## src/rtl/seq_gen_ctrl_pkg.sv

```systemverilog
`default_nettype none
// ============================================================================
// Module   : seq_gen_ctrl_pkg
// Purpose  : Shared types and constants for the run-length sequence
//            generator: FSM state encoding and the default counter width.
// Ports    : none (package)
// Revision : 1.0 - initial release
// ============================================================================
package seq_gen_ctrl_pkg;

    localparam int CNT_W_DEF = 8;

    typedef enum logic [1:0] {
        ST_IDLE  = 2'd0,
        ST_ONES  = 2'd1,
        ST_ZERO  = 2'd2,
        ST_DRAIN = 2'd3
    } state_t;

endpackage
`default_nettype wire

```

## src/rtl/seq_gen_ctrl_if.sv

```systemverilog
`default_nettype none
// ============================================================================
// Module   : seq_gen_ctrl_if
// Purpose  : Valid/ready symbol stream between the sequence generator and
//            the downstream serializer.
// Signals  : seq      - current symbol (master -> slave)
//            seq_vld  - symbol valid   (master -> slave)
//            seq_rdy  - consumer ready (slave -> master)
//            A transfer happens on a cycle with seq_vld & seq_rdy.
// Revision : 1.0 - initial release
// ============================================================================
interface seq_gen_ctrl_if;

    logic seq;
    logic seq_vld;
    logic seq_rdy;

    modport master (output seq, output seq_vld, input  seq_rdy);
    modport slave  (input  seq, input  seq_vld, output seq_rdy);

endinterface
`default_nettype wire

```

## src/rtl/seq_run_cnt.sv

```systemverilog
`default_nettype none
// ============================================================================
// Module   : seq_run_cnt
// Purpose  : Run-length bookkeeping for seq_gen_ctrl. Holds the latched
//            configuration (max_run, wrap), the current run length k and the
//            position pos inside the run of ones, and decodes the flags the
//            FSM branches on.
// Ports    : i_clk, i_resetn       - clock, async active-low reset
//            load                  - accepted start: latch cfg, clear k/pos
//            pos_inc               - one '1' symbol transferred
//            run_next              - advance to the next run (k++, pos=0)
//            run_wrap              - restart at k=0 (pos=0)
//            cfg_max_run, cfg_wrap - configuration sampled on load
//            k, wrap               - current run length, latched wrap flag
//            last_one              - pos == k-1
//            last_run              - k == max_run
//            run_zero              - k == 0
// Revision : 1.0 - initial release
// ============================================================================
module seq_run_cnt
    import seq_gen_ctrl_pkg::*;
#(
    parameter int CNT_W = CNT_W_DEF
) (
    input  wire logic             i_clk,
    input  wire logic             i_resetn,
    input  wire logic             load,
    input  wire logic             pos_inc,
    input  wire logic             run_next,
    input  wire logic             run_wrap,
    input  wire logic [CNT_W-1:0] cfg_max_run,
    input  wire logic             cfg_wrap,
    output logic      [CNT_W-1:0] k,
    output logic                  wrap,
    output logic                  last_one,
    output logic                  last_run,
    output logic                  run_zero
);

    logic [CNT_W-1:0] pos;
    logic [CNT_W-1:0] max_run;

    always_ff @(posedge i_clk or negedge i_resetn) begin
        if (!i_resetn) begin
            k       <= '0;
            pos     <= '0;
            max_run <= '0;
            wrap    <= 1'b0;
        end else if (load) begin
            k       <= '0;
            pos     <= '0;
            max_run <= cfg_max_run;
            wrap    <= cfg_wrap;
        end else if (run_wrap) begin
            k       <= '0;
            pos     <= '0;
        end else if (run_next) begin
            // Only issued while k < max_run, so k cannot overflow.
            k       <= k + 1'b1;
            pos     <= '0;
        end else if (pos_inc) begin
            // pos stays below k here, so pos+1 <= k <= max_run.
            pos     <= pos + 1'b1;
        end
    end

    // Compare pos+1 against k one bit wider so k=0 never aliases to all-ones.
    assign last_one = ({1'b0, pos} + {{CNT_W{1'b0}}, 1'b1}) == {1'b0, k};
    assign last_run = (k == max_run);
    assign run_zero = (k == '0);

endmodule
`default_nettype wire

```

## src/rtl/seq_gen_ctrl.sv

```systemverilog
`default_nettype none
// ============================================================================
// Module   : seq_gen_ctrl
// Purpose  : Emits the run-length pattern 0 | 1,0 | 1,1,0 | ... (k ones then
//            a zero, for k = 0..max_run) on a valid/ready stream under
//            start/stop control, with optional wrap back to k=0.
// Ports    : i_clk, i_resetn  - clock, async active-low reset
//            i_start, i_stop  - start pulse (IDLE only), abort request
//            i_cfg_max_run    - last run length, sampled on start
//            i_cfg_wrap       - restart at k=0 after max_run, sampled on start
//            stream           - symbol stream (seq / seq_vld / seq_rdy)
//            o_busy           - high while not IDLE
//            o_done           - 1-cycle pulse after normal completion
//            o_run_len        - k being emitted, 0 in IDLE
//            o_sym_cnt        - accepted symbols since start (optional)
// Options  : SEQ_GEN_CTRL_SYM_CNT_EN adds o_sym_cnt[31:0], cleared on start,
//            saturating at all-ones, held in IDLE.
// Revision : 1.0 - initial release
// ============================================================================
module seq_gen_ctrl
    import seq_gen_ctrl_pkg::*;
#(
    parameter int CNT_W = CNT_W_DEF
) (
    input  wire logic             i_clk,
    input  wire logic             i_resetn,
    input  wire logic             i_start,
    input  wire logic             i_stop,
    input  wire logic [CNT_W-1:0] i_cfg_max_run,
    input  wire logic             i_cfg_wrap,
    seq_gen_ctrl_if.master        stream,
    output logic                  o_busy,
    output logic                  o_done,
`ifdef SEQ_GEN_CTRL_SYM_CNT_EN
    output logic      [31:0]      o_sym_cnt,
`endif
    output logic      [CNT_W-1:0] o_run_len
);

    state_t           state;
    state_t           state_nxt;
    logic             drain_sym;
    logic             done_set;
    logic             seq;
    logic             seq_vld;
    logic             xfer;
    logic             load;
    logic             pos_inc;
    logic             run_next;
    logic             run_wrap;
    logic [CNT_W-1:0] k;
    logic             wrap;
    logic             last_one;
    logic             last_run;
    logic             run_zero;

    seq_run_cnt #(
        .CNT_W (CNT_W)
    ) u_run_cnt (
        .i_clk       (i_clk),
        .i_resetn    (i_resetn),
        .load        (load),
        .pos_inc     (pos_inc),
        .run_next    (run_next),
        .run_wrap    (run_wrap),
        .cfg_max_run (i_cfg_max_run),
        .cfg_wrap    (i_cfg_wrap),
        .k           (k),
        .wrap        (wrap),
        .last_one    (last_one),
        .last_run    (last_run),
        .run_zero    (run_zero)
    );

    always_ff @(posedge i_clk or negedge i_resetn) begin
        if (!i_resetn) begin
            state     <= ST_IDLE;
            drain_sym <= 1'b0;
            o_done    <= 1'b0;
        end else begin
            state  <= state_nxt;
            o_done <= done_set;
            // Remember the stalled symbol so DRAIN keeps presenting it.
            if (state_nxt == ST_DRAIN && state != ST_DRAIN)
                drain_sym <= seq;
        end
    end

    always_comb begin
        state_nxt = state;
        load      = 1'b0;
        pos_inc   = 1'b0;
        run_next  = 1'b0;
        run_wrap  = 1'b0;
        done_set  = 1'b0;
        seq       = 1'b0;
        seq_vld   = 1'b0;
        case (state)
            ST_IDLE: begin
                if (i_start && !i_stop) begin
                    load      = 1'b1;
                    // k is cleared on load, so every run starts with a zero.
                    state_nxt = ST_ZERO;
                end
            end
            ST_ONES: begin
                seq     = 1'b1;
                seq_vld = 1'b1;
                if (i_stop) begin
                    state_nxt = stream.seq_rdy ? ST_IDLE : ST_DRAIN;
                end else if (stream.seq_rdy) begin
                    pos_inc = 1'b1;
                    if (last_one || run_zero)
                        state_nxt = ST_ZERO;
                end
            end
            ST_ZERO: begin
                seq_vld = 1'b1;
                if (i_stop) begin
                    state_nxt = stream.seq_rdy ? ST_IDLE : ST_DRAIN;
                end else if (stream.seq_rdy) begin
                    if (last_run) begin
                        if (wrap) begin
                            run_wrap = 1'b1;
                        end else begin
                            done_set  = 1'b1;
                            state_nxt = ST_IDLE;
                        end
                    end else begin
                        run_next  = 1'b1;
                        state_nxt = ST_ONES;
                    end
                end
            end
            ST_DRAIN: begin
                seq     = drain_sym;
                seq_vld = 1'b1;
                if (stream.seq_rdy)
                    state_nxt = ST_IDLE;
            end
            default: state_nxt = ST_IDLE;
        endcase
    end

    assign xfer           = seq_vld & stream.seq_rdy;
    assign stream.seq     = seq;
    assign stream.seq_vld = seq_vld;
    assign o_busy         = (state != ST_IDLE);
    assign o_run_len      = (state == ST_IDLE) ? '0 : k;

`ifdef SEQ_GEN_CTRL_SYM_CNT_EN
    logic [31:0] sym_cnt;

    always_ff @(posedge i_clk or negedge i_resetn) begin
        if (!i_resetn)
            sym_cnt <= '0;
        else if (load)
            sym_cnt <= '0;
        else if (xfer && sym_cnt != 32'hFFFF_FFFF)
            sym_cnt <= sym_cnt + 32'd1;
    end

    assign o_sym_cnt = sym_cnt;
`else
    logic unused_xfer;
    assign unused_xfer = xfer;
`endif

endmodule
`default_nettype wire

```

## src/flat_wrapper.sv

```systemverilog
// flat-port wrapper written by rule: the top's interface ports become plain ports
module seq_gen_ctrl_flat import seq_gen_ctrl_pkg::*;
#(
    parameter int CNT_W = CNT_W_DEF
)
  (i_clk, i_resetn, i_start, i_stop, i_cfg_max_run, i_cfg_wrap, o_busy, o_done, o_run_len, stream_seq, stream_seq_vld, stream_seq_rdy);
  seq_gen_ctrl_if stream_i ();
  input  wire logic i_clk;
  input  wire logic i_resetn;
  input  wire logic i_start;
  input  wire logic i_stop;
  input  wire logic [CNT_W-1:0] i_cfg_max_run;
  input  wire logic i_cfg_wrap;
  output logic o_busy;
  output logic o_done;
  output logic      [CNT_W-1:0] o_run_len;
  output wire logic [$bits(stream_i.seq)-1:0] stream_seq;
  output wire logic [$bits(stream_i.seq_vld)-1:0] stream_seq_vld;
  input wire logic [$bits(stream_i.seq_rdy)-1:0] stream_seq_rdy;
  assign stream_seq = stream_i.seq;
  assign stream_seq_vld = stream_i.seq_vld;
  assign stream_i.seq_rdy = stream_seq_rdy;
  seq_gen_ctrl #(.CNT_W(CNT_W)) u_core (.i_clk(i_clk), .i_resetn(i_resetn), .i_start(i_start), .i_stop(i_stop), .i_cfg_max_run(i_cfg_max_run), .i_cfg_wrap(i_cfg_wrap), .stream(stream_i), .o_busy(o_busy), .o_done(o_done), .o_run_len(o_run_len));
endmodule
```

## config.mk

```make
export PLATFORM = asap7
export DESIGN_NAME = seq_gen_ctrl_flat
export DESIGN_NICKNAME = d
export VERILOG_FILES = /design/src/rtl/seq_gen_ctrl_pkg.sv /design/src/rtl/seq_gen_ctrl_if.sv /design/src/rtl/seq_run_cnt.sv /design/src/rtl/seq_gen_ctrl.sv /design/src/flat_wrapper.sv
export SDC_FILE = /design/constraint.sdc
export NUM_CORES = 1
export LEC_CHECK = 0
export BUFFER_PORTS_ARGS = -buffer_cell BUFx2_ASAP7_75t_R
export CORE_MARGIN = 2.5
export CORE_UTILIZATION = 58
export CORNER = WC
export CTS_CLUSTER_DIAMETER = 40
export DETAILED_ROUTE_END_ITERATION = 16
export GPL_TIMING_DRIVEN = 0
export PLACE_DENSITY_LB_ADDON = 0.05
export SLEW_MARGIN = 20
export SYNTH_ARGS = -nofsm -noshare
export SYNTH_HDL_FRONTEND = slang
export SYNTH_HIERARCHICAL = 1
export SYNTH_MINIMUM_KEEP_SIZE = 0
export SYNTH_SLANG_ARGS = --single-unit
```

## constraint.sdc

```tcl
# times in ps, capacitances in fF
create_clock -name i_clk -period 800 [get_ports i_clk]
set_input_delay 40 -clock i_clk [delete_from_list [all_inputs] [get_ports i_clk]]
set_output_delay 40 -clock i_clk [all_outputs]
set_load 1 [all_outputs]
```

After elaboration in Yosys (flattened, before gate mapping)
Cells that the tools add are included.

Input bits: 14. Word-level logic and storage cells: 67. Output and inout port bits: 12. Bits in registers: 29.

Equality and inequality tests: 7. Reductions and logical operators: 10. Mux-type cells: 40. $add $sub $neg: 3.

Operators with widths (number): 2-to-1 mux 8 bit (8); 2-to-1 mux 1 bit (20); 2-to-1 mux 2 bit (10); adder 8 x 1 -> 8 bit (second input constant) (2); adder 8 x 1 -> 9 bit (second input constant) (1); equality test 9 x 8 -> 1 bit (1); equality test 8 bit (1); logical NOT 8 bit (1); one-hot mux 2 bit (4 select lines) (1); equality test 2 bit (second input constant) (3); nonzero test 4 bit (1); nonzero test 3 bit (1); OR reduction 3 bit (1); equality test 2 x 1 -> 1 bit (second input constant) (1); logical AND 1 bit (2); logical NOT 2 bit (1); != test 2 bit (second input constant) (1); one-hot mux 1 bit (2 select lines) (1); nonzero test 2 bit (1); logical NOT 1 bit (1); logical OR 1 bit (1).

Longest topological paths before layout
Gate-level depths: netlist of run 1.

Word-level depth: 9. Gate-level depth with buffers: 12. Depth with buffers taken out: 10.

Modules after synthesis
Netlist of run 1, hierarchy kept.

Modules (own cells, without submodules): seq_run_cnt (times used 1, cells each 150, area an instance 21.812 um2); seq_gen_ctrl (times used 1, cells each 48, area an instance 6.401 um2).

Worst setup path before layout of run 1
No wires, ideal clock.

Path type: register to register. Start: register u_core.u_run_cnt.k[6]. End: register u_core.u_run_cnt.k[7]. Clock period less this slack: 613.5 ps. Arrival time: 579.2 ps. Setup time: 34.3 ps. Cell stages (with the launch flop): 12. Path slack: 186.5 ps. Path buffers: 1. Cells stage by stage: DFFASRHQNx1 BUFx2 XNOR2x2 AND4x1 AND2x2 INVx1 AND5x2 INVx1 OR5x1 OR4x1 XNOR2x2 AND2x2.

RTL lines: start: declaration (RTL line seq_run_cnt.sv:33) `output logic [CNT_W-1:0] k,`; start signal: assignment (RTL line seq_run_cnt.sv:59) `k <= k + 1'b1;`; equality test 8 bit (RTL line seq_run_cnt.sv:69) `assign last_run = (k == max_run);`; named net u_core.last_run (RTL line seq_gen_ctrl.sv:54) `logic last_run;`; 2-to-1 mux 1 bit (RTL line seq_gen_ctrl.sv:122) `if (last_run) begin`; 2-to-1 mux 1 bit (RTL line seq_gen_ctrl.sv:121) `end else if (stream.seq_rdy) begin`; 2-to-1 mux 1 bit (RTL line seq_gen_ctrl.sv:119) `if (i_stop) begin`; 2-to-1 mux 1 bit (RTL line seq_gen_ctrl.sv:98) `case (state)`; named net u_core.run_next (RTL line seq_gen_ctrl.sv:49) `logic run_next;`; nonzero test 3 bit (no source line).

The timed path passes the listed nets, and every way through them passes these cells. The select of a mux whose other input is x is not followed. A chain may end at the register's enable or synchronous reset.

Final worst setup path of run 1
Start: register u_core.u_run_cnt.k[2]. End: register u_core.u_run_cnt.k[7].

Same word-level chain as after synthesis.

==> flow_metrics.py, run 1 <==
metrics = {
    "job": {
        "drv_cap": 0,
    },
    "routing": {
        "drt-m2-wl_microns": 188,
        "wl_microns": 496,
        "wl_per_cell_microns": 1.56,
        "route.detailed.drc": 0,
        "wl_m3_microns": 238,
        "antenna_left": 0,
        "drtPass1Iterations": 2,
        "first_iter_violations": 52,
        "vias_per_cell": 5.97,
        "vias": 1893,
        "m4_length_microns": 46,
    },
    "synthesis": {
        "synth.distinct_cells": 34,
        "yosys.area.top_type": "DFFASRHQNx1",
        "syn_inst": 198,
        "synth_seq_cells": 29,
        "synth.area.top_cells": "DFFASRHQNx1 39%, XNOR2x2 11%, AND2x2 5.3%, NOR2x1 4.3%, AO21x1 3.7%",
        "syn_avg_cell_area_sq_um": 0.142,
        "synth_area_sq_um": 28.2,
        "synth_top_area_share_pct": 39.0,
        "seq_area_frac_synth_pct": 39.0,
        "yosysWarnings": 34,
    },
    "timing": {
        "setup_tns_ps": 0,
        "rsz0062_at_grt": "no",
        "worst_pin_slew_ps": 196,
        "skew_ps": 7.24,
        "period_needed_ps": 654,
        "setup_viol": 0,
        "final-hold-violation-count": 0,
        "period_share_pct": 81.8,
        "max_freq_mhz": 1530,
        "slew_headroom_pct": 38.9,
        "final_max_slew_viol_count": 0,
    },
    "finish": {
        "finalNonFillerCells": 317,
        "syn2layout_area_growth_pct": 21.4,
        "final_nets": 280,
        "fin_util_pct": 73.4,
        "fillCellCount": 262,
        "diodes": 0,
        "drive_gt1_share_pct": 46.1,
    },
    "power": {
        "power_leakage_nw": 392,
        "power_density_nw_per_um2": 4200,
        "peakVddDrop_v": 0.00113,
        "p_total_mw": 0.144,
    },
    "clock_network": {
        "cts_tree": "done",
        "clk_latency_ps": 74,
        "ctsResizeCount": 0,
        "clock_path_buffers": 2,
        "cts_buffers": 5,
        "path_clk_slew_ps": 44,
        "htreeDepth": 2,
        "cts-root-buf": "BUFx2",
        "cts_setup_buffers": 0,
        "cts.sinks": 29,
    },
    "floorplan": {
        "ios": 26,
        "rows": 25,
        "dieArea_sq_um": 143,
        "die_w_microns": 12.0,
        "initial_utilization_pct": 60.5,
        "die_h_microns": 12.0,
        "core-area_sq_um": 46.7,
    },
    "worst_setup_path": {
        "arrival_ps": 701,
        "cp_max_fo": 6,
        "end_kind": "flop",
        "cp.required_ps": 847,
        "startpoint_type": "flop",
        "critPathKind": "flop to flop",
    },
    "place": {
        "gp_congestion": 0.523,
        "port_buffers": 24,
        "hpwl_microns": 383,
        "dp.cells": 299,
    },
    "outcome": {
        "status": "completed",
    },
    "hold_path": {
        "hold_path_class": "input port to flop",
    },
    "global_routing": {
        "grt_pass1_wl_microns": 831,
        "grt_pass1_vias": 1829,
        "overflow": 0,
        "grt_max_degree": 30,
        "groute.usage.overall_pct": 4.30,
    },
}
-- logic make-up after synthesis --
family | Yosys count | share of synthesized area [%]
buffers and inverters | 37 | 9.30
xor gates and xnor gates | 21 | 11.9
DFF | 29 | 39.0
AOI/OAI and AO/OA | 34 | 13.3
other | 2 | 0.310
and+or+nand+nor | 75 | 26.1
-- registers in the layout, summed over array words and instances (netlist names) --
name,count
u_core/u_run_cnt/k,8
u_core/o_done,1
u_core/u_run_cnt/pos,8
u_core/u_run_cnt/max_run,8
u_core/u_run_cnt/wrap,1
u_core/state,2
u_core/drain_sym,1
-- worst max-delay path: stages (launching register included) --
cell and delay, ps:
DFFASRHQNx1 130, XNOR2x2 72, AND4x1 27, AND2x2 32, INVx1 20, AND5x2 67
INVx1 30, OR5x1 100, OR4x1 73, XNOR2x2 47, AND2x2 28
-- worst paths after layout --
check                                                        from                                       to  slack [ps]  depth (start not counted)
worst min register to register       u_core/drain_sym$_DFFE_PN0P_             u_core/drain_sym$_DFFE_PN0P_         104                          1
max in group asynchronous                                i_resetn  u_core/u_run_cnt/max_run[1]$_DFFE_PN0P_         734                          2
min in group asynchronous                                i_resetn        u_core/u_run_cnt/k[2]$_DFFE_PN0P_          15                          2
worst max-delay path            u_core/u_run_cnt/k[2]$_DFFE_PN0P_        u_core/u_run_cnt/k[7]$_DFFE_PN0P_         146                         10
worst min-delay path                             i_cfg_max_run[7]  u_core/u_run_cnt/max_run[7]$_DFFE_PN0P_          14                          3
worst max register to register  u_core/u_run_cnt/k[2]$_DFFE_PN0P_        u_core/u_run_cnt/k[7]$_DFFE_PN0P_         146                         10
-- cell usage after synthesis, drive strengths merged --
cell type / n
OR2: 2
OAI21: 5
AO31: 1
OA21: 4
AND2: 17
TIEHI: 2
OR3: 9
INV: 22
AO21: 12
NOR2: 14
BUF: 15
OA211: 8
AO221: 1
AOI211: 1
AND4: 9
DFFASRHQN: 29
AND3: 11
OR4: 2
AOI21: 2
AND5: 4
NAND2: 5
XOR2: 2
XNOR2: 19
OR5: 2
-- placed cells by master (no fill, tap or decap), types with 2 or more instances in the layout --
cell / instances
XNOR2x2: 19
AND2x2: 17
NAND2x1: 5
AND4x1: 3
OA211x2: 8
OAI21x1: 5
BUFx8: 2
OR3x1: 8
BUFx2: 49
OA21x2: 4
AOI21x1: 2
AND5x1: 2
AND5x2: 2
TIEHIx1: 29
OR2x2: 2
AO21x1: 12
INVx1: 20
AND3x1: 11
NOR2x1: 14
BUFx6f: 3
AND4x2: 6
XOR2x2: 2
DFFASRHQNx1: 29
-- report_power, final --
part	total, mW	switching [mW]	internal, mW	leakage [nW]
Combinational	0.0708	0.0309	0.0395	318
Sequential	0.0461	0.00853	0.0375	58.4
Clock	0.0270	0.0114	0.0156	15.6
Total	0.144	0.0508	0.0926	392
-- layout make-up --
class | count | area, sq um | area share (%)
well taps | 50 | 1.46 | 4.26
flip-flops and latches | 29 | 11.0 | 32.1
repair buffers | 34 | 2.48 | 7.24
multi-input cells | 130 | 14.5 | 42.4
clock buffers | 8 | 0.919 | 2.68
inverters | 22 | 1.11 | 3.24
plain buffers | 15 | 1.52 | 4.43
tie cells | 29 | 1.27 | 3.70
-- metrics by stage --
step	area [sq um]	hold slack (ps)	worst slack [ps]
2_1_floorplan	29.4	11.8	186
3_3_place_gp	32.6	74.7	158
3_5_place_dp	32.6	75.0	157
4_1_cts	34.2	11.2	150
5_1_grt	34.2	8.29	132
6_report	34.2	14.2	146
-- metal layers --
metal / vias to the layer above / global-route usage (%) / part of all wire (%)
M7: - / 0 / 0
M6: 0 / 0 / 0
M5: 0 / 1.64 / 4.4
M4: 18 / 2.12 / 9.3
M3: 85 / 8.38 / 48
M2: 1023 / 8.77 / 38
M1: 767 / - / -
-- repair_timing --
item | 4_1_cts | 5_1_grt
hold buffers | 10 | 0
endpoints found under the setup margin | 0 | 0
hold endpoints to repair | 38 | 0
Power figures use the tool's default switching activity.
==> run 2: changes to the inputs <==
--- a/config.mk
+++ b/config.mk
@@ -7,7 +7,7 @@
 export LEC_CHECK = 0
 export BUFFER_PORTS_ARGS = -buffer_cell BUFx2_ASAP7_75t_R
 export CORE_MARGIN = 2.5
-export CORE_UTILIZATION = 58
+export CORE_UTILIZATION = 53
 export CORNER = WC
 export CTS_CLUSTER_DIAMETER = 40
 export DETAILED_ROUTE_END_ITERATION = 16
==> constraint.sdc (replaced) <==
# times in ps, capacitances in fF
create_clock -name i_clk -period 590 [get_ports i_clk]
set_input_delay 29.5 -clock i_clk [delete_from_list [all_inputs] [get_ports i_clk]]
set_output_delay 29.5 -clock i_clk [all_outputs]
set_load 1 [all_outputs]
==> run 2 against run 1 <==
Compared with the run above: clock skew up 0.44 ps; largest power group unchanged; clock power up 39%; combinational power up 43%; highest routed layer unchanged; critical endpoint is now u_core/drain_sym$_DFFE_PN0P_.
==> flow_metrics.py, run 2 (same netlist as run 1, synthesis figures left out) <==
metrics = {
    "hold_path": {
        "hold_path_class": "input port to async pin",
    },
    "floorplan": {
        "die_h_microns": 12.3,
        "ios": 26,
        "core-area_sq_um": 50.8,
        "initial_utilization_pct": 55.5,
        "die_w_microns": 12.3,
        "rows": 26,
        "dieArea_sq_um": 151,
    },
    "global_routing": {
        "grt_pass1_vias": 1887,
        "m2_usage_pct": 9.93,
        "overflow": 0,
        "top_usage_layer": "M2",
        "grt_pass1_wl_microns": 898,
        "use_m4_pct": 2.59,
        "grt_max_degree": 30,
        "groute.usage.overall_pct": 4.61,
        "m3_usage_pct": 8.65,
    },
    "routing": {
        "wl_microns": 559,
        "vias_per_cell": 5.98,
        "first_iter_violations": 65,
        "wl_per_cell_microns": 1.63,
        "vias": 2052,
        "route.detailed.drc": 0,
        "drtPass1Iterations": 2,
        "antenna_left": 0,
    },
    "clock_network": {
        "cts-root-buf": "BUFx2",
        "cts_buffers": 5,
        "cts.sinks": 29,
        "clock_path_buffers": 2,
        "htreeDepth": 2,
        "clk_latency_ps": 75,
        "path_clk_slew_ps": 47,
        "cts_tree": "done",
    },
    "timing": {
        "skew_ps": 7.68,
        "period_share_pct": 97.6,
        "worst_pin_slew_ps": 196,
        "final-hold-violation-count": 0,
        "final_max_slew_viol_count": 0,
        "max_freq_mhz": 1740,
        "slew_headroom_pct": 38.6,
        "rsz0062_at_grt": "yes",
        "setup_viol": 0,
        "period_needed_ps": 576,
    },
    "power": {
        "power_leakage_nw": 430,
        "p_total_mw": 0.199,
        "power_density_nw_per_um2": 5490,
        "peakVddDrop_v": 0.00160,
    },
    "finish": {
        "top_regs": "u_core/u_run_cnt/k x8, u_core/u_run_cnt/max_run x8, u_core/u_run_cnt/pos x8",
        "diodes": 0,
        "final_nets": 304,
        "drive_gt1_share_pct": 50.9,
        "fin_area_sq_um": 36.2,
        "final_common_cell": "BUFx2",
        "mostFrequentLayoutCells": "69 x BUFx2, 29 x DFFASRHQNx1, 29 x TIEHIx1, 19 x INVx1, 19 x XNOR2x2",
        "syn2layout_area_growth_pct": 28.5,
    },
    "outcome": {
        "status": "completed",
    },
    "worst_setup_path": {
        "cp.required_ps": 634,
        "startpoint_type": "flop",
        "end_kind": "flop",
        "critPathKind": "flop to flop",
        "arrival_ps": 619,
        "cp_max_fo": 3,
    },
    "place": {
        "hpwl_microns": 383,
        "placed_area_sq_um": 32.7,
        "gp_congestion": 0.537,
        "port_buffers": 24,
    },
    "job": {
        "drv_cap": 0,
    },
}
==> run 2: cell types whose count changed in the layout (fill, tap and decap cells not counted), sizes merged <==
cell	previous run	this run
BUF	57	81
==> run 2: per-layer routing <==
metal  routed length (microns)  part of all wire, %
M4                          61                   11
M5                          23                  4.1
M7                           0                    0
M3                         256                   46
M2                         218                   39
M6                           0                    0
==> run 2: worst paths after layout <==
kind	from	end	slack [ps]	cells past startpoint
max in group asynchronous	i_resetn	u_core/u_run_cnt/k[7]$_DFFE_PN0P_	535	2
min	i_resetn	u_core/u_run_cnt/k[0]$_DFFE_PN0P_	6	2
min reg2reg	u_core/drain_sym$_DFFE_PN0P_	u_core/drain_sym$_DFFE_PN0P_	103	1
max reg2reg	u_core/u_run_cnt/pos[0]$_DFFE_PN0P_	u_core/drain_sym$_DFFE_PN0P_	14	11
max	u_core/u_run_cnt/pos[0]$_DFFE_PN0P_	u_core/drain_sym$_DFFE_PN0P_	14	11
min in group i_clk	stream_seq_rdy	u_core/o_done$_DFF_PN0_	12	3
==> run 2: timing repair <==
action,in CTS,in global routing
setup buffers,15,1
hold buffers,10,9
pin swaps,6,4
endpoints found under the hold margin,38,9
endpoints found under the setup margin,4,3
gates resized for setup,3,0
==> run 2: where the power goes <==
| group | leakage, nW | switching [mW] | internal [mW] |
|---|---|---|---|
| logic | 356 | 0.0456 | 0.0554 |
| registers | 58.4 | 0.00930 | 0.0508 |
| clock network | 15.6 | 0.0164 | 0.0212 |
==> run 2: worst max-delay path: stages (launching register included) <==
cell	delay (ps)
DFFASRHQNx1	101
BUFx6f	34
OR4x2	73
OR3x1	57
OA211x2	58
OA211x2	50
AND4x2	31
NOR2x1	19
AO31x2	31
AO221x1	44
OAI21x1	22
AOI211x1	24
==> run 2: stage by stage <==
step	std cells	setup slack [ps]	hold slack (ps)	setup TNS, ps	util, %
after floorplan	225	-5.99	1.25	-11.5	-
after global placement	301	-41.6	64.2	-83.2	64.4
after detailed placement	301	-44.2	64.8	-90.7	64.4
after CTS	333	7.55	0.513	0	69.9
after global routing	343	-1.28	7.23	-1.28	71.4
final	343	14.2	6.20	0	71.4
==> run 2: area by class of cell <==
class	count	area, sq um
Inverter	22	1.12
Buffer	14	1.53
Tie cell	29	1.27
Multi-Input combinational cell	130	14.5
Fill cell	297	14.6
Sequential cell	29	11.0
Clock buffer	8	0.919
Timing Repair Buffer	59	4.39
Tap cell	52	1.52
==> run 3: changes to the inputs <==
--- a/config.mk
+++ b/config.mk
@@ -7,15 +7,14 @@
 export LEC_CHECK = 0
 export BUFFER_PORTS_ARGS = -buffer_cell BUFx2_ASAP7_75t_R
 export CORE_MARGIN = 2.5
-export CORE_UTILIZATION = 53
+export CORE_UTILIZATION = 50
 export CORNER = WC
 export CTS_CLUSTER_DIAMETER = 40
 export DETAILED_ROUTE_END_ITERATION = 16
 export GPL_TIMING_DRIVEN = 0
 export PLACE_DENSITY_LB_ADDON = 0.05
+export SKIP_LAST_GASP = 1
 export SLEW_MARGIN = 20
 export SYNTH_ARGS = -nofsm -noshare
 export SYNTH_HDL_FRONTEND = slang
-export SYNTH_HIERARCHICAL = 1
-export SYNTH_MINIMUM_KEEP_SIZE = 0
 export SYNTH_SLANG_ARGS = --single-unit
==> run 3 against run 2 <==
Compared with the run above: critical path type unchanged; non-clock buffer count decreased by 14; synthesized area decreased by 3.3%; core utilization decreased by 4.4 points; flip-flop and latch count unchanged; largest cell class unchanged; highest routed layer unchanged.
==> flow_metrics.py, run 3 <==
metrics = {
    "timing": {
        "period_needed_ps": 577,
        "setup_viol": 0,
        "skew_ps": 7.97,
        "whs_ps": 5.83,
        "timing.final.ws_setup_ps": 13.1,
        "slew_headroom_pct": 38.6,
        "final_max_slew_viol_count": 0,
        "worst_pin_slew_ps": 197,
        "max_freq_mhz": 1730,
        "final-hold-violation-count": 0,
        "period_share_pct": 97.8,
    },
    "synthesis": {
        "yosysWarnings": 1,
        "yosys.area.top_type": "DFFASRHQNx1",
        "synth_seq_cells": 29,
        "synthFlopType": "DFFASRHQNx1",
        "syn_avg_cell_area_sq_um": 0.141,
        "synth.area.top_cells": "DFFASRHQNx1 40%, AND3x1 6.4%, NOR2x1 5.5%, XNOR2x2 5.3%, XOR2x2 4.7%",
        "async_flop_share_pct": 100,
        "synth_area_sq_um": 27.3,
        "synth_top_area_share_pct": 40.3,
        "synth.distinct_cells": 28,
        "post-synth-top-count-cell": "DFFASRHQNx1",
        "seq_area_frac_synth_pct": 40.3,
        "synth_common_cells": "29 x DFFASRHQNx1, 20 x AND3x1, 17 x NOR2x1",
        "syn_inst": 193,
    },
    "routing": {
        "first_iter_violations": 47,
        "vias": 1971,
        "wl_microns": 543,
        "route.detailed.drc": 0,
        "drtPass1Iterations": 2,
        "wl_per_cell_microns": 1.65,
        "antenna_left": 0,
        "vias_per_cell": 5.97,
    },
    "clock_network": {
        "cts-root-buf": "BUFx2",
        "cts_tree": "done",
        "clk_latency_ps": 75,
        "htreeDepth": 2,
        "clock_path_buffers": 2,
        "path_clk_slew_ps": 44,
        "cts_buffers": 5,
        "cts.sinks": 29,
    },
    "finish": {
        "diodes": 0,
        "mostFrequentLayoutCells": "59 x BUFx2, 29 x DFFASRHQNx1, 29 x TIEHIx1, 20 x AND3x1, 17 x NOR2x1",
        "final_nets": 291,
        "top_regs": "u_core.u_run_cnt.k x8, u_core.u_run_cnt.max_run x8, u_core.u_run_cnt.pos x8",
        "fillCellCount": 289,
        "syn2layout_area_growth_pct": 26.6,
        "drive_gt1_share_pct": 38.8,
        "final_common_cell": "BUFx2",
        "fin_util_pct": 67.0,
    },
    "hold_path": {
        "hold_path_class": "input port to async pin",
    },
    "floorplan": {
        "initial_utilization_pct": 52.9,
        "dieArea_sq_um": 153,
        "rows": 26,
        "ios": 26,
        "core-area_sq_um": 51.6,
        "die_w_microns": 12.4,
        "die_h_microns": 12.4,
    },
    "job": {
        "drv_cap": 0,
    },
    "worst_setup_path": {
        "cp.required_ps": 642,
        "startpoint_type": "flop",
        "cp_max_fo": 6,
        "critPathLaunch": "u_core.u_run_cnt.k[7]$_DFFE_PN0P_",
        "end_kind": "flop",
        "arrival_ps": 629,
        "critPathKind": "flop to flop",
        "r2r_start": "u_core.u_run_cnt.k[7]$_DFFE_PN0P_",
    },
    "place": {
        "dp_worst_setup_slack_ps": -27.9,
        "port_buffers": 25,
        "hpwl_microns": 397,
        "gp_congestion": 0.547,
    },
    "power": {
        "peakVddDrop_v": 0.00147,
        "p_total_mw": 0.204,
        "power_density_nw_per_um2": 5900,
        "power_leakage_nw": 377,
    },
    "outcome": {
        "status": "completed",
    },
    "global_routing": {
        "groute.usage.overall_pct": 4.41,
        "grt_max_degree": 30,
        "overflow": 0,
        "grt_pass1_vias": 1800,
        "grt_pass1_wl_microns": 864,
    },
}
==> run 3: power breakdown <==
part | internal [mW] | switching (mW)
registers | 0.0551 | 0.0118
clock network | 0.0191 | 0.0157
logic | 0.0557 | 0.0460
==> run 3: logic make-up (layout without fill, tap and decap cells) <==
group	Yosys count	count (layout)	share of synthesized area (%)
and+or+nand+nor	89	89	29.9
DFF	29	29	40.3
AOI/OAI and AO/OA	27	27	10.5
buffers and inverters	25	82	5.93
xor gates and xnor gates	22	22	13.2
other	1	29	0.160
==> run 3: area by class of cell <==
| type | instances | area [sq um] | share of cell area [%] |
|---|---|---|---|
| buffer | 10 | 1.05 | 3.04 |
| clock buffer | 8 | 0.846 | 2.45 |
| inverter | 15 | 0.656 | 1.90 |
| multi-input combinational | 138 | 14.6 | 42.4 |
| sequential | 29 | 11.0 | 31.8 |
| tap | 52 | 1.52 | 4.39 |
| tie | 29 | 1.27 | 3.67 |
| timing repair buffer | 49 | 3.57 | 10.3 |
==> run 3: final timing paths <==
check	end	slack (ps)	cells past startpoint
min in group i_clk	u_core.u_run_cnt.max_run[0]$_DFFE_PN0P_	6	3
worst min-delay path	u_core.state[0]$_DFF_PN0_	6	2
max in group asynchronous	u_core.u_run_cnt.k[5]$_DFFE_PN0P_	534	2
worst min register to register	u_core.o_done$_DFF_PN0_	95	1
worst max-delay path	u_core.u_run_cnt.k[7]$_DFFE_PN0P_	13	9
worst max register to register	u_core.u_run_cnt.k[7]$_DFFE_PN0P_	13	9
==> run 3: timing repair <==
item                                    in CTS  in global routing
hold buffers                                 9                  7
endpoints found under the setup margin       3                  1
setup buffers                                3                  5
hold endpoints to repair                    37                  7
pin swaps                                    2                  1
gates resized for setup                      0                  3
==> run 3: routing by layer <==
layer	global-route usage, %	part of all wire (%)	up-vias	routed length [microns]
M1	-	-	779	-
M2	8.86	36	1062	194
M3	8.57	47	108	256
M4	2.49	11	22	59
M5	1.68	6.1	0	33
M6	0	0	0	0
M7	0	0	-	0
==> run 3: per-stage QoR <==
step | cells | cell area, sq um | setup TNS (ps)
finish | 330 | 34.5 | 0
global route | 330 | 34.5 | -1.36
CTS | 318 | 33.6 | 0
detailed placement | 298 | 31.8 | -47.9
global placement | 298 | 31.8 | -58.4
floorplan | 221 | 28.5 | 0
==> run 3: critical path, cell delays in order (launching register included) <==
cell	delay (ps)
DFFASRHQNx1	114
XNOR2x2	65
AND4x1	28
AND2x2	34
OR5x1	72
BUFx3	40
OR4x1	69
OR5x1	77
NOR2x1	21
OA21x2	33
